===== src/rtl/cpu_control_unit.sv =====
// Multi-cycle fetch/decode/execute sequencer for the 16-bit accumulator CPU.
// Owns PC, IR, MBR and ACC; drives a req/ack word memory and a combinational ALU.
module cpu_control_unit #(
    parameter int unsigned       ADDR_W   = 8,
    parameter logic [ADDR_W-1:0] RESET_PC = '0
) (
    input  logic              clk,
    input  logic              rst_n,
    input  logic              start,
    output logic              mem_req,
    output logic              mem_we,
    output logic [ADDR_W-1:0] mem_addr,
    output logic [15:0]       mem_wdata,
    input  logic [15:0]       mem_rdata,
    input  logic              mem_ack,
    output logic [8:0]        alu_fn,
    output logic              alu_clr_acc,
    output logic              alu_clr_x,
    output logic [15:0]       alu_acc,
    output logic [15:0]       alu_x,
    input  logic [15:0]       alu_result,
    output logic [15:0]       acc_out,
    output logic [ADDR_W-1:0] pc_out,
    output logic              halted,
    output logic              illegal_op
);
    localparam int unsigned DATA_W = 16;
    localparam int unsigned OPC_W  = 8;
    localparam int unsigned FN_W   = 9;

    typedef enum logic [2:0] {
        S_IDLE, S_FETCH, S_DECODE, S_OPRD, S_EXEC, S_STORE, S_HALT
    } state_t;

    state_t              state_q, state_d;
    logic [ADDR_W-1:0]   pc_q, pc_d;
    logic [DATA_W-1:0]   ir_q, ir_d;
    logic [DATA_W-1:0]   mbr_q, mbr_d;
    logic [DATA_W-1:0]   acc_q, acc_d;
    logic [OPC_W-1:0]    opc_q, opc_d;

    logic                mem_req_q, mem_req_d;
    logic                mem_we_q, mem_we_d;
    logic [ADDR_W-1:0]   mem_addr_q, mem_addr_d;
    logic [FN_W-1:0]     alu_fn_q, alu_fn_d;
    logic                clr_acc_q, clr_acc_d;
    logic                clr_x_q, clr_x_d;
    logic                halted_q, halted_d;
    logic                illegal_q, illegal_d;

    function automatic logic is_illegal(input logic [OPC_W-1:0] op);
        return (op == 8'h00) || (op > 8'h0F);
    endfunction

    assign opc_q = ir_q[15:8];
    assign opc_d = ir_d[15:8];

    // Next state and datapath registers; outputs are then decoded from the next state
    // so that every output is a flop that is valid for the whole state.
    always_comb begin
        state_d = state_q;
        pc_d    = pc_q;
        ir_d    = ir_q;
        mbr_d   = mbr_q;
        acc_d   = acc_q;

        case (state_q)
            S_IDLE: begin
                if (start) begin
                    state_d = S_FETCH;
                    pc_d    = RESET_PC;
                end
            end
            S_FETCH: begin
                if (mem_ack) begin
                    ir_d    = mem_rdata;
                    pc_d    = pc_q + ADDR_W'(1);
                    state_d = S_DECODE;
                end
            end
            S_DECODE: begin
                case (opc_q)
                    8'h01:                      state_d = S_STORE;
                    8'h02, 8'h03, 8'h04, 8'h08,
                    8'h09, 8'h0A, 8'h0B, 8'h0C: state_d = S_OPRD;
                    8'h0D, 8'h0E, 8'h0F:        state_d = S_EXEC;
                    8'h05: begin
                        if (!acc_q[15]) pc_d = ir_q[ADDR_W-1:0];
                        state_d = S_FETCH;
                    end
                    8'h06: begin
                        pc_d    = ir_q[ADDR_W-1:0];
                        state_d = S_FETCH;
                    end
                    8'h07:                      state_d = S_HALT;
                    default:                    state_d = S_FETCH;
                endcase
            end
            S_OPRD: begin
                if (mem_ack) begin
                    mbr_d   = mem_rdata;
                    state_d = S_EXEC;
                end
            end
            S_EXEC: begin
                acc_d   = alu_result;
                state_d = S_FETCH;
            end
            S_STORE: begin
                if (mem_ack) state_d = S_FETCH;
            end
            S_HALT: begin
                if (start) begin
                    state_d = S_FETCH;
                    pc_d    = RESET_PC;
                end
            end
            default: state_d = S_IDLE;
        endcase

        mem_req_d  = (state_d == S_FETCH) || (state_d == S_OPRD) || (state_d == S_STORE);
        mem_we_d   = (state_d == S_STORE);
        mem_addr_d = '0;
        if (state_d == S_FETCH)
            mem_addr_d = pc_d;
        else if ((state_d == S_OPRD) || (state_d == S_STORE))
            mem_addr_d = ir_d[ADDR_W-1:0];
        alu_fn_d   = (state_d == S_EXEC) ? {1'b0, opc_d} : '0;
        clr_acc_d  = (state_d == S_EXEC) && ((opc_d == 8'h02) || (opc_d == 8'h0C));
        clr_x_d    = (state_d == S_EXEC) && (opc_d >= 8'h0D) && (opc_d <= 8'h0F);
        halted_d   = (state_d == S_HALT);
        illegal_d  = (state_d == S_DECODE) && is_illegal(opc_d);
    end

    always_ff @(posedge clk or negedge rst_n) begin
        if (!rst_n) begin
            state_q    <= S_IDLE;
            pc_q       <= RESET_PC;
            ir_q       <= '0;
            mbr_q      <= '0;
            acc_q      <= '0;
            mem_req_q  <= 1'b0;
            mem_we_q   <= 1'b0;
            mem_addr_q <= '0;
            alu_fn_q   <= '0;
            clr_acc_q  <= 1'b0;
            clr_x_q    <= 1'b0;
            halted_q   <= 1'b0;
            illegal_q  <= 1'b0;
        end else begin
            state_q    <= state_d;
            pc_q       <= pc_d;
            ir_q       <= ir_d;
            mbr_q      <= mbr_d;
            acc_q      <= acc_d;
            mem_req_q  <= mem_req_d;
            mem_we_q   <= mem_we_d;
            mem_addr_q <= mem_addr_d;
            alu_fn_q   <= alu_fn_d;
            clr_acc_q  <= clr_acc_d;
            clr_x_q    <= clr_x_d;
            halted_q   <= halted_d;
            illegal_q  <= illegal_d;
        end
    end

    assign mem_req     = mem_req_q;
    assign mem_we      = mem_we_q;
    assign mem_addr    = mem_addr_q;
    assign mem_wdata   = acc_q;
    assign alu_fn      = alu_fn_q;
    assign alu_clr_acc = clr_acc_q;
    assign alu_clr_x   = clr_x_q;
    assign alu_acc     = acc_q;
    assign alu_x       = mbr_q;
    assign acc_out     = acc_q;
    assign pc_out      = pc_q;
    assign halted      = halted_q;
    assign illegal_op  = illegal_q;

endmodule

===== config.mk =====
export PLATFORM = asap7
export DESIGN_NAME = cpu_control_unit
export DESIGN_NICKNAME = d
export VERILOG_FILES = /design/src/rtl/cpu_control_unit.sv
export SDC_FILE = /design/constraint.sdc
export NUM_CORES = 1
export LEC_CHECK = 0
export BUFFER_PORTS_ARGS = -buffer_cell BUFx2_ASAP7_75t_R
export CAP_MARGIN = 20
export CORE_ASPECT_RATIO = 1.4
export CORE_UTILIZATION = 48
export CORNER = WC
export DETAILED_ROUTE_END_ITERATION = 10
export PLACE_DENSITY = 0.86
export SKIP_CTS_REPAIR_TIMING = 1
export SLEW_MARGIN = 20
export SYNTH_ARGS = -nofsm -noshare
export SYNTH_HDL_FRONTEND = slang
export SYNTH_SLANG_ARGS = --single-unit

===== constraint.sdc =====
# times in ps, capacitances in fF
create_clock -name clk -period 461 [get_ports clk]
set_clock_uncertainty 20 [all_clocks]
set_input_delay 23.05 -clock clk [delete_from_list [all_inputs] [get_ports clk]]
set_output_delay 23.05 -clock clk [all_outputs]
set_load 5 [all_outputs]

==> results.md, run 1 <==
* HP Class: primary input to asynchronous set/reset pin
* Number of vias after detailed routing at roughly 5000
* Vias per cell at ~6
* Power Density at 11350 nW/µm²
* Design area at 84.67 µm²
* Buffers from clock root to sink, at most at 2
* Number of standard-cell rows in the floorplan at 48
* Crit path max-delay family: compound AO/OA/AOI/OAI gates
* Predominant post-synthesis flop cell: DFFASRHQNx1_ASAP7_75t_R
* Area of the die at 176.1 µm²
* Failing checks: negative setup slack
* CTS tree: done
* Fin nets at approximately 800
* Core Area at between 100 and 150 µm²
* Number of max-slew violations in the final report at 0
* Number of diodes added for antenna fixing at 0
* Setup repair after global routing missed its margin: true
* Finished Layout Cells at 846
* Multi-input gate area in the final layout at 21.58 µm²
* Number of setup violations in the final report at 11
* IO Pins at 131
* DR iter-0 viols at 125
* Number of register bits inferred by synthesis at 80
* Post-synth cell types at 33
* Number of detailed-route iterations in the first pass at 6
* Count of H-tree levels built during CTS at 3
* Area Overhead vs Synth at 39.46%
* Detailed placement HPWL at 1060 µm
* Shortest period the worst path allows at 471.1 ps
* Critical Path End Type: flop
* Seq/Total Area, Yosys at 0.4995
* Cell count after placement at 736
* Critical path cell sequence: INVx2, OA21x2, OA222x2, OA21x2, AND4x2, BUFx6f, AND2x2
* TritonCTS buffer count at 9
* Post-synthesis cell type with the largest combined area: DFFASRHQNx1_ASAP7_75t_R
* Cell repeated most along the worst path: OA21x2_ASAP7_75t_R
* Number of buffer cells added on primary ports at approximately 130
* Global-route wire length before repair at 2074 µm
* Max FO, Critical Path at 8
* Number of buffers and inverters on the critical path at 2
* Slowest Stage Delay on Critical Path at 117 ps
* Final number of hold-violating endpoints at 0
* Peak supply drop at 3191 µV
* Clock edge transition at the registers on the reported setup and hold paths at approximately 36 ps
* Final-layout setup total negative slack at -83.16 ps
* Number of maximum-capacitance violations at 0
* Synthesized area per cell at between 0.1 and 0.15 µm²
* Mean routed wirelength per cell at 1.747 µm
* DR DRC count at 0
* Final global-route overflow total at 0
* Share of the synthesized area in the top cell type at 0.4995
* Top cells by area, synth: DFFASRHQNx1_ASAP7_75t_R, INVx1_ASAP7_75t_R, AO21x1_ASAP7_75t_R, BUFx2_ASAP7_75t_R, AND2x2_ASAP7_75t_R
* Synth Warn # at 1
* Worst skew pair latency at approximately 93 ps
* Filler cell count in the final layout at between 500 and 600
* Worst setup slack before clock tree synthesis at -23.66 ps
* Leading cell type in the layout, fill and taps excluded: BUFx2_ASAP7_75t_R
* Data arrival time of the critical path at 514 ps
* Clock Tree Root: BUFx4_ASAP7_75t_R
* Setup CP Type: flop to flop
* Maximum achievable frequency at 2123 MHz
* Leakage Power at 893.0 nW
* Final WS setup at -10.10 ps
* Routability-driven placement congestion ratio at ~0.58
* Vias in the first global route at 4485
* PnR Total Power at 0.9609 mW
* Reg area at 30.33 µm²
* Post-synthesis cell count at 447
* Worst Max-Slew Pin Slew at 157.2 ps
* Die height at 15.31 µm
* Post-route clock period utilization at 1.022
* Worst setup SP type: flop
* Result of the run: complete, but fails checks
* Slowest library cell on the worst path: DFFASRHQNx1_ASAP7_75t_R
* Initial core utilization at 0.4957
* Chip width at 11.50 µm
* Most frequent cells in the layout: BUFx2_ASAP7_75t_R, INVx1_ASAP7_75t_R, DFFASRHQNx1_ASAP7_75t_R, TIEHIx1_ASAP7_75t_R, AO21x1_ASAP7_75t_R
* Clock sink total at 80
* Number of antenna-violating nets in the routed design at 0
* Util after Layout at 0.6913
* Worst relative slew slack at 0.5088
* Proportion of synthesized flip-flops having asynchronous set or reset at 1.000
* Share of layout cells above drive strength 1 at 0.4653
* Wirelength, routed at 1478 µm
* Minimum hold slack at 1.365 ps
* Data required time at the worst endpoint at just over 500 ps
* Placement Cell Area at 75.45 µm²
* Mapped Area at 60.71 µm²
* Overall routing resource usage at 0.09148
* Maximum number of pins on one net before global-route repair at 40
-- logic make-up (layout without fill, tap and decap cells) --
kind of cell	count (synthesis)	after routing	share of synthesized area
xor gates and xnor gates	2	2	0.005283
and+or+nand+nor	110	110	0.1683
buffers and inverters	153	377	0.1439
AOI/OAI and AO/OA	100	100	0.1816
DFF	80	80	0.4995
other	2	81	0.001441
-- Yosys cell counts (4+ instances only) --
| library cell | instances |
|---|---|
| AND4x1_ASAP7_75t_R | 4 |
| BUFx6f_ASAP7_75t_R | 4 |
| AND2x2_ASAP7_75t_R | 24 |
| AND3x1_ASAP7_75t_R | 6 |
| OA211x2_ASAP7_75t_R | 6 |
| OAI21x1_ASAP7_75t_R | 11 |
| NAND2x1_ASAP7_75t_R | 20 |
| AND5x1_ASAP7_75t_R | 4 |
| INVx1_ASAP7_75t_R | 95 |
| AO21x1_ASAP7_75t_R | 41 |
| AOI211x1_ASAP7_75t_R | 4 |
| BUFx3_ASAP7_75t_R | 5 |
| OR4x1_ASAP7_75t_R | 6 |
| BUFx2_ASAP7_75t_R | 48 |
| OAI22x1_ASAP7_75t_R | 9 |
| OR3x1_ASAP7_75t_R | 13 |
| OR2x2_ASAP7_75t_R | 5 |
| AND4x2_ASAP7_75t_R | 4 |
| NOR2x1_ASAP7_75t_R | 21 |
| AOI21x1_ASAP7_75t_R | 5 |
| DFFASRHQNx1_ASAP7_75t_R | 80 |
| OA21x2_ASAP7_75t_R | 18 |
-- routing by layer --
layer	vias to the layer above	track usage	wire length (µm)
M4	118	0.02586	120
M7	-	0	0
M2	2634	0.1619	407
M5	0	0.04482	107
M3	360	0.2114	842
M1	1896	-	-
M6	0	0	0
-- report_power, final --
group / internal, mW / switching (mW)
logic: 0.231 / 0.350
clock network: 0.0569 / 0.0523
registers: 0.233 / 0.0375
-- worst paths after layout --
kind / end / slack [ps] / cells past startpoint / from
max reg2reg: alu_fn[3] / -10 / 7 / mem_req
min reg2reg: mem_addr[7] / 84 / 3 / ir_q[7]
max: alu_fn[3] / -10 / 7 / mem_req
min: state_q[1] / 1 / 5 / rst_n
min in group clk: acc_out[14] / 14 / 5 / alu_result[14]
max in group asynchronous: ir_q[3] / 374 / 5 / rst_n
-- sequential cells by signal, summed over array words and instances (netlist names) --
signal / count
alu_fn: 8
state_q: 2
alu_clr_x: 1
pc_out: 8
ir_q: 16
mem_addr: 8
mem_we: 1
alu_clr_acc: 1
halted: 1
mem_req: 1
alu_x: 16
illegal_op: 1
acc_out: 16
-- final cells by class --
cell class / count / share of cell area
clock buffers: 15 / 0.02153
flip-flops and latches: 80 / 0.3582
clock inverters: 1 / 0.0008610
tie cells: 81 / 0.04185
inverters: 96 / 0.05011
multi-input cells: 212 / 0.2549
well taps: 96 / 0.03306
repair buffers: 265 / 0.2395
-- worst register-to-register path: cells and delay by family, from the launching register on --
family | cells | stage delay (ps)
AND/OR/NAND/NOR | 2 | 93
AO/OA/AOI/OAI | 3 | 133
buffers and inverters | 2 | 79
flip-flops | 1 | 117
(Power assumes the default switching activity.)
==> inputs of run 2 (changes only) <==
--- a/config.mk
+++ b/config.mk
@@ -5,13 +5,16 @@
 export SDC_FILE = /design/constraint.sdc
 export NUM_CORES = 1
 export LEC_CHECK = 0
+export ABC_AREA = 1
 export BUFFER_PORTS_ARGS = -buffer_cell BUFx2_ASAP7_75t_R
 export CAP_MARGIN = 20
 export CORE_ASPECT_RATIO = 1.4
-export CORE_UTILIZATION = 48
+export CORE_UTILIZATION = 49
 export CORNER = WC
+export CTS_CLUSTER_SIZE = 40
 export DETAILED_ROUTE_END_ITERATION = 10
 export PLACE_DENSITY = 0.86
+export SETUP_SLACK_MARGIN = 50.0
 export SKIP_CTS_REPAIR_TIMING = 1
 export SLEW_MARGIN = 20
 export SYNTH_ARGS = -nofsm -noshare
==> results.md, run 2 <==
* Power Density at 11000 nW/µm² (-3.1%)
* Buffers from clock root to sink, at most at 2 (unchanged)
* Number of register bits inferred by synthesis at 80 (unchanged)
* Setup CP Type: flop to flop
* Number of vias after detailed routing at 5108 (+2.0%)
* Fin nets at 838 (+7.3%)
* Shortest period the worst path allows at 466.9 ps (-4.152 ps)
* Critical Path End Type: flop
* Final WS setup at -5.947 ps (+4.152 ps)
* Number of maximum-capacitance violations at 0 (unchanged)
* Area of the die at 189.2 µm² (+7.5%)
* Final number of hold-violating endpoints at 0 (unchanged)
* Maximum number of pins on one net before global-route repair at 47 (+18%)
* Overall routing resource usage at 0.08784 (-0.003634)
* Failing checks: negative setup slack
* Area Overhead vs Synth at 34.41%
* Clock edge transition at the registers on the reported setup and hold paths at 40 ps (+4 ps)
* Detailed placement HPWL at 1083 µm (+2.2%)
* Number of buffer cells added on primary ports at 129 (unchanged)
* Peak supply drop at 4819 µV (+51%)
* CTS tree: done
* Number of detailed-route iterations in the first pass at 4 (-2)
* Slowest Stage Delay on Critical Path at 119 ps (+2 ps)
* Die height at 15.88 µm (+3.8%)
* PnR Total Power at 0.9971 mW (+3.8%)
* Cell count after placement at 797 (+8.3%)
* Post-synthesis cell type with the largest combined area: DFFASRHQNx1_ASAP7_75t_R
* Max FO, Critical Path at 5 (-3)
* Post-route clock period utilization at 1.013 (-0.009007)
* Proportion of synthesized flip-flops having asynchronous set or reset at 1.000 (unchanged)
* Post-synthesis cell count at 517 (+16%)
* Result of the run: complete, but fails checks
* Synthesized area per cell at 0.1305 µm² (-3.9%)
* Vias in the first global route at 4601 (+2.6%)
* Number of buffers and inverters on the critical path at 4 (+2)
* Final global-route overflow total at 0 (unchanged)
* Crit path max-delay family: flip-flops
* Share of layout cells above drive strength 1 at 0.4040 (-0.06137)
* Initial core utilization at 0.4957 (about the same)
* Multi-input gate area in the final layout at 27.79 µm² (+29%)
* TritonCTS buffer count at 9 (unchanged)
* Seq/Total Area, Yosys at 0.4496 (-0.04989)
* Util after Layout at 0.6662 (-0.02507)
* Cell repeated most along the worst path: NOR2x2_ASAP7_75t_R
* Worst skew pair latency at 93 ps (about the same)
* Synth Warn # at 1 (unchanged)
* Top cell types by occurrence after synthesis: INVx1_ASAP7_75t_R, DFFASRHQNx1_ASAP7_75t_R, NAND2x1_ASAP7_75t_R, NOR2x1_ASAP7_75t_R, BUFx2_ASAP7_75t_R
* Cell with the most instances after synthesis: INVx1_ASAP7_75t_R
* Setup repair after global routing missed its margin: true
* Global-route wire length before repair at 2128 µm (+2.6%)
* DR iter-0 viols at 111 (-11%)
* Mean routed wirelength per cell at 1.642 µm (-6.0%)
* Slowest library cell on the worst path: DFFASRHQNx1_ASAP7_75t_R
* Reg area at 30.33 µm² (unchanged)
* Worst relative slew slack at 0.6256 (+0.1168)
* Register-to-register setup slack at -6 ps (+4 ps)
* Worst Max-Slew Pin Slew at 119.8 ps (-37.39 ps)
* Leading cell type in the layout, fill and taps excluded: BUFx2_ASAP7_75t_R
* Core Area at 136.1 µm² (+11%)
* Data arrival time of the critical path at 512 ps (-2 ps)
* Leakage Power at 917.2 nW (+2.7%)
* IO Pins at 131 (unchanged)
* Number of antenna-violating nets in the routed design at 0 (unchanged)
* Maximum achievable frequency at 2142 MHz (+0.89%)
* Post-synth cell types at 31 (-6.1%)
* HP Class: primary input to flop
* Clock sink total at 80 (unchanged)
* Number of standard-cell rows in the floorplan at 51 (+6.3%)
* Critical path cell sequence: BUFx6f, INVx5, NOR2x2, AO21x1, AOI21x1, OAI21x1, INVx3, NAND2x2, NOR2x2, INVx2, NOR2x1
* Clock Tree Root: BUFx4_ASAP7_75t_R
* Most frequent cells in the layout: BUFx2_ASAP7_75t_R, INVx1_ASAP7_75t_R, DFFASRHQNx1_ASAP7_75t_R, TIEHIx1_ASAP7_75t_R, NAND2x1_ASAP7_75t_R
* Top cells by area, synth: DFFASRHQNx1_ASAP7_75t_R, NAND2x1_ASAP7_75t_R, NOR2x1_ASAP7_75t_R, INVx1_ASAP7_75t_R, AO21x1_ASAP7_75t_R
* Filler cell count in the final layout at 632 (+6.4%)
* Chip width at 11.92 µm (+3.6%)
* Worst setup SP type: flop
* Number of diodes added for antenna fixing at 0 (unchanged)
* Number of setup violations in the final report at 15 (+4)
* Number of max-slew violations in the final report at 0 (unchanged)
* Share of the synthesized area in the top cell type at 0.4496 (-0.04989)
* Predominant post-synthesis flop cell: DFFASRHQNx1_ASAP7_75t_R
* Finished Layout Cells at 909 (+7.4%)
* Routability-driven placement congestion ratio at 0.6246 (+7.7%)
* DR DRC count at 0 (unchanged)
* Data required time at the worst endpoint at 506 ps (+2 ps)
* Count of H-tree levels built during CTS at 3 (unchanged)
* Vias per cell at 5.619 (-5.1%)
* Wirelength, routed at 1493 µm (+1.0%)
* Mapped Area at 67.45 µm² (+11%)
run 2: layout make-up:
class,instances,share of cell area
multi-input combinational,272,0.3065
clock inverter,5,0.007237
tie,81,0.03908
inverter,107,0.05516
timing repair buffer,251,0.2104
clock buffer,11,0.01431
tap,102,0.03281
sequential,80,0.3345
run 2: routing by layer:
layer | GRT usage | wire length (µm)
M6 | 0 | 0
M7 | 0 | 0
M4 | 0.03143 | 152
M3 | 0.1896 | 818
M5 | 0.03615 | 72
M2 | 0.1711 | 449
run 2: worst paths after layout:
kind                          endpoint  cells past startpoint          from
hold / removal                alu_x[9]                      5  mem_rdata[9]
hold reg to reg               alu_x[7]                      2      alu_x[7]
max in group asynchronous      ir_q[0]                      5         rst_n
min in group asynchronous  mem_addr[5]                      5         rst_n
setup / recovery           alu_clr_acc                     11    state_q[1]
setup reg to reg           alu_clr_acc                     11    state_q[1]
run 2: tightest hold or removal path: cells and delay by family:
family          cells  cell delay, ps
buf+inv             3              69
simple gates        1              21
compound gates      1              29
run 2: cell families (layout without fill, tap and decap cells):
group / after synthesis / count (layout) / synth area share
flip-flops: 80 / 80 / 0.4496
buffers and inverters: 164 / 374 / 0.1483
AND/OR/NAND/NOR: 176 / 177 / 0.2527
AO/OA/AOI/OAI: 94 / 94 / 0.1457
XOR/XNOR: 1 / 1 / 0.002378
other: 2 / 81 / 0.001297
run 2: where the power goes:
part / total (mW) / internal, mW / switching, mW
clock: 0.103 / 0.0450 / 0.0579
sequential: 0.272 / 0.230 / 0.0413
combinational: 0.622 / 0.221 / 0.400
run 2: through the flow:
stage / hold WS, ps / instance area (µm²) / worst slack, ps / TNS [ps]
global route: 0.8294 / 90.66 / -19.78 / -258.1
detailed placement: 40.05 / 80.69 / -14.03 / -121.4
finish: 0.7021 / 90.66 / -5.947 / -46.53
CTS: -67.90 / 82.64 / -18.10 / -215.0
global placement: 39.75 / 80.69 / -1.928 / -1.928
floorplan: -25.20 / 70.93 / 4.502 / 0
==> inputs of run 3 (changes only) <==
--- a/config.mk
+++ b/config.mk
@@ -8,12 +8,14 @@
 export ABC_AREA = 1
 export BUFFER_PORTS_ARGS = -buffer_cell BUFx2_ASAP7_75t_R
 export CAP_MARGIN = 20
+export CELL_PAD_IN_SITES_DETAIL_PLACEMENT = 1
+export CELL_PAD_IN_SITES_GLOBAL_PLACEMENT = 1
 export CORE_ASPECT_RATIO = 1.4
-export CORE_UTILIZATION = 49
+export CORE_UTILIZATION = 38
 export CORNER = WC
 export CTS_CLUSTER_SIZE = 40
 export DETAILED_ROUTE_END_ITERATION = 10
-export PLACE_DENSITY = 0.86
+export PLACE_DENSITY_LB_ADDON = 0.1
 export SETUP_SLACK_MARGIN = 50.0
 export SKIP_CTS_REPAIR_TIMING = 1
 export SLEW_MARGIN = 20
==> results.md, run 3 (same netlist as run 2, synthesis figures left out) <==
* Critical path cell sequence: BUFx3, NAND2x2, NOR2x2, NAND2x2, NAND3x1, NOR2x2, NAND2x2, NOR2x2, NAND2x1, NAND2x1
* Core Area at 175.9 µm² (+29%)
* Number of vias after detailed routing at 5152 (+0.86%)
* TritonCTS buffer count at 9 (unchanged)
* CTS tree: done
* Maximum achievable frequency at 2170 MHz (+1.3%)
* Leakage Power at 966.9 nW (+5.4%)
* Buffers from clock root to sink, at most at 2 (unchanged)
* Start point of the critical path: state_q[1]
* Final global-route overflow total at 0 (unchanged)
* Initial core utilization at 0.3835 (-0.1122)
* Clock Tree Root: BUFx4_ASAP7_75t_R
* Fin nets at 856 (+2.1%)
* Share of layout cells above drive strength 1 at 0.4114 (+0.007442)
* Number of diodes added for antenna fixing at 0 (unchanged)
* Number of standard-cell rows in the floorplan at 58 (+14%)
* Data arrival time of the critical path at 505 ps (-8 ps)
* Number of antenna-violating nets in the routed design at 0 (unchanged)
* Detailed placement HPWL at 1168 µm (+7.8%)
* Max FO, Critical Path at 8 (+3)
* Vias per cell at 5.481 (-2.5%)
* Clock sink total at 80 (unchanged)
* Number of setup violations in the final report at 0 (-15)
* Critical path capture point: mem_addr[1]
* Shortest period the worst path allows at 460.9 ps (-6.032 ps)
* Routability-driven placement congestion ratio at 0.5381 (-14%)
* Global-route wire length before repair at 2364 µm (+11%)
* Overall routing resource usage at 0.07736 (-0.01049)
* Number of buffer cells added on primary ports at 129 (unchanged)
* Slowest library cell on the worst path: DFFASRHQNx1_ASAP7_75t_R
* Result of the run: completed
* Setup CP Type: flop to flop
* Register-to-register setup slack at 0.08 ps (+6 ps)
* Leading cell type in the layout, fill and taps excluded: BUFx2_ASAP7_75t_R
* Data required time at the worst endpoint at 505 ps (-2 ps)
* Worst Max-Slew Pin Slew at 108.5 ps (-11.26 ps)
* Power Density at 10910 nW/µm² (-0.82%)
* Final WS setup at 0.08454 ps (+6.032 ps)
* Critical Path End Type: flop
* Count of H-tree levels built during CTS at 3 (unchanged)
* Wirelength, routed at 1643 µm (+10%)
* Reg2reg end: mem_addr[1]
* Worst relative slew slack at 0.6608 (+0.03519)
* Worst setup SP type: flop
* Setup repair after global routing missed its margin: true
* Crit path max-delay family: simple AND/OR/NAND/NOR gates
* Die height at 17.76 µm (+12%)
* Clock edge transition at the registers on the reported setup and hold paths at 38 ps (-2 ps)
* Filler cell count in the final layout at 1333 (+110%)
* Worst setup slack before clock tree synthesis at -10.16 ps (+3.878 ps)
* R2r worst-path depth at 10 (-1)
* HP Class: primary input to flop
* Mean routed wirelength per cell at 1.748 µm (+6.4%)
* Final-layout setup total negative slack at 0 ps (+46.53 ps)
* Number of max-slew violations in the final report at 0 (unchanged)
* Number of detailed-route iterations in the first pass at 3 (-1)
* Slowest Stage Delay on Critical Path at 105 ps (-14 ps)
* Chip width at 13.26 µm (+11%)
* Peak supply drop at 7228 µV (+50%)
* Area of the die at 235.5 µm² (+24%)
* Most frequent cells in the layout: BUFx2_ASAP7_75t_R, INVx1_ASAP7_75t_R, DFFASRHQNx1_ASAP7_75t_R, TIEHIx1_ASAP7_75t_R, NAND2x1_ASAP7_75t_R
* Post-route clock period utilization at 0.9998 (-0.01308)
* DR DRC count at 0 (unchanged)
* Area Overhead vs Synth at 36.86%
* Worst R2R Start: state_q[1]
* DR iter-0 viols at 79 (-29%)
* Maximum number of pins on one net before global-route repair at 49 (+4.3%)
* IO Pins at 131 (unchanged)
* Vias in the first global route at 4691 (+2.0%)
* Number of cells on the critical path at 10 (-1)
* Number of maximum-capacitance violations at 0 (unchanged)
* Number of buffers and inverters on the critical path at 1 (-3)
* Final number of hold-violating endpoints at 0 (unchanged)
* Worst skew pair latency at 94 ps (about the same)
## run 3: stage by stage
| stage | std cells | power (mW) | area [µm²] | hold slack [ps] | util |
|---|---|---|---|---|---|
| 4_1_cts | 834 | 0.9768 | 83.40 | -68.89 | 0.4741 |
| 5_1_grt | 940 | 1.048 | 92.31 | -0.7479 | 0.5248 |
| 6_report | 940 | 1.007 | 92.31 | 2.454 | 0.5248 |
| 3_5_place_dp | 819 | 0.8790 | 81.85 | 39.65 | 0.4654 |
| 3_3_place_gp | 819 | 0.8735 | 81.85 | 39.57 | 0.4654 |
| 2_1_floorplan | 596 | 0.7700 | 70.93 | -25.20 | - |
## run 3: tightest hold or removal path: cells and delay by family
family / cells / cell delay [ps]
AO/OA/AOI/OAI: 1 / 28
AND/OR/NAND/NOR: 1 / 21
buffers and inverters: 3 / 71
## run 3: how the worst min path moves through the flow
stage / startpoint / to / slack [ps] / cells after the start
floorplan: rst_n / acc_out[0] / -25 / 0
global placement: alu_result[11] / acc_out[11] / 40 / 2
detailed placement: alu_result[15] / acc_out[15] / 40 / 2
CTS: alu_result[12] / acc_out[12] / -69 / 2
global route: mem_rdata[11] / alu_x[11] / -0.7 / 5
finish: mem_rdata[11] / alu_x[11] / 2 / 5
## run 3: layout make-up
class                           count  area, µm²  area share
Tap cell                          116      3.383     0.03665
Clock buffer                       11      1.196     0.01295
Timing Repair Buffer              268      20.88      0.2262
Clock inverter                      4     0.3499    0.003791
Tie cell                           81      3.543     0.03838
Sequential cell                    80      30.33      0.3285
Inverter                          107      5.001     0.05418
Multi-Input combinational cell    273      27.63      0.2993
## run 3: where the power goes
group / internal, mW / total, mW / leakage [nW] / switching [mW]
combinational: 0.235 / 0.641 / 767 / 0.406
clock: 0.0398 / 0.0970 / 25.7 / 0.0572
sequential: 0.230 / 0.269 / 174 / 0.0383
## run 3: routing by layer
layer,global-route usage,up-vias,routed length (µm)
M1,-,2034,-
M2,0.1612,2807,613
M3,0.1674,258,865
M4,0.02503,53,119
M5,0.02363,0,44
M6,0,0,0
M7,0,-,0
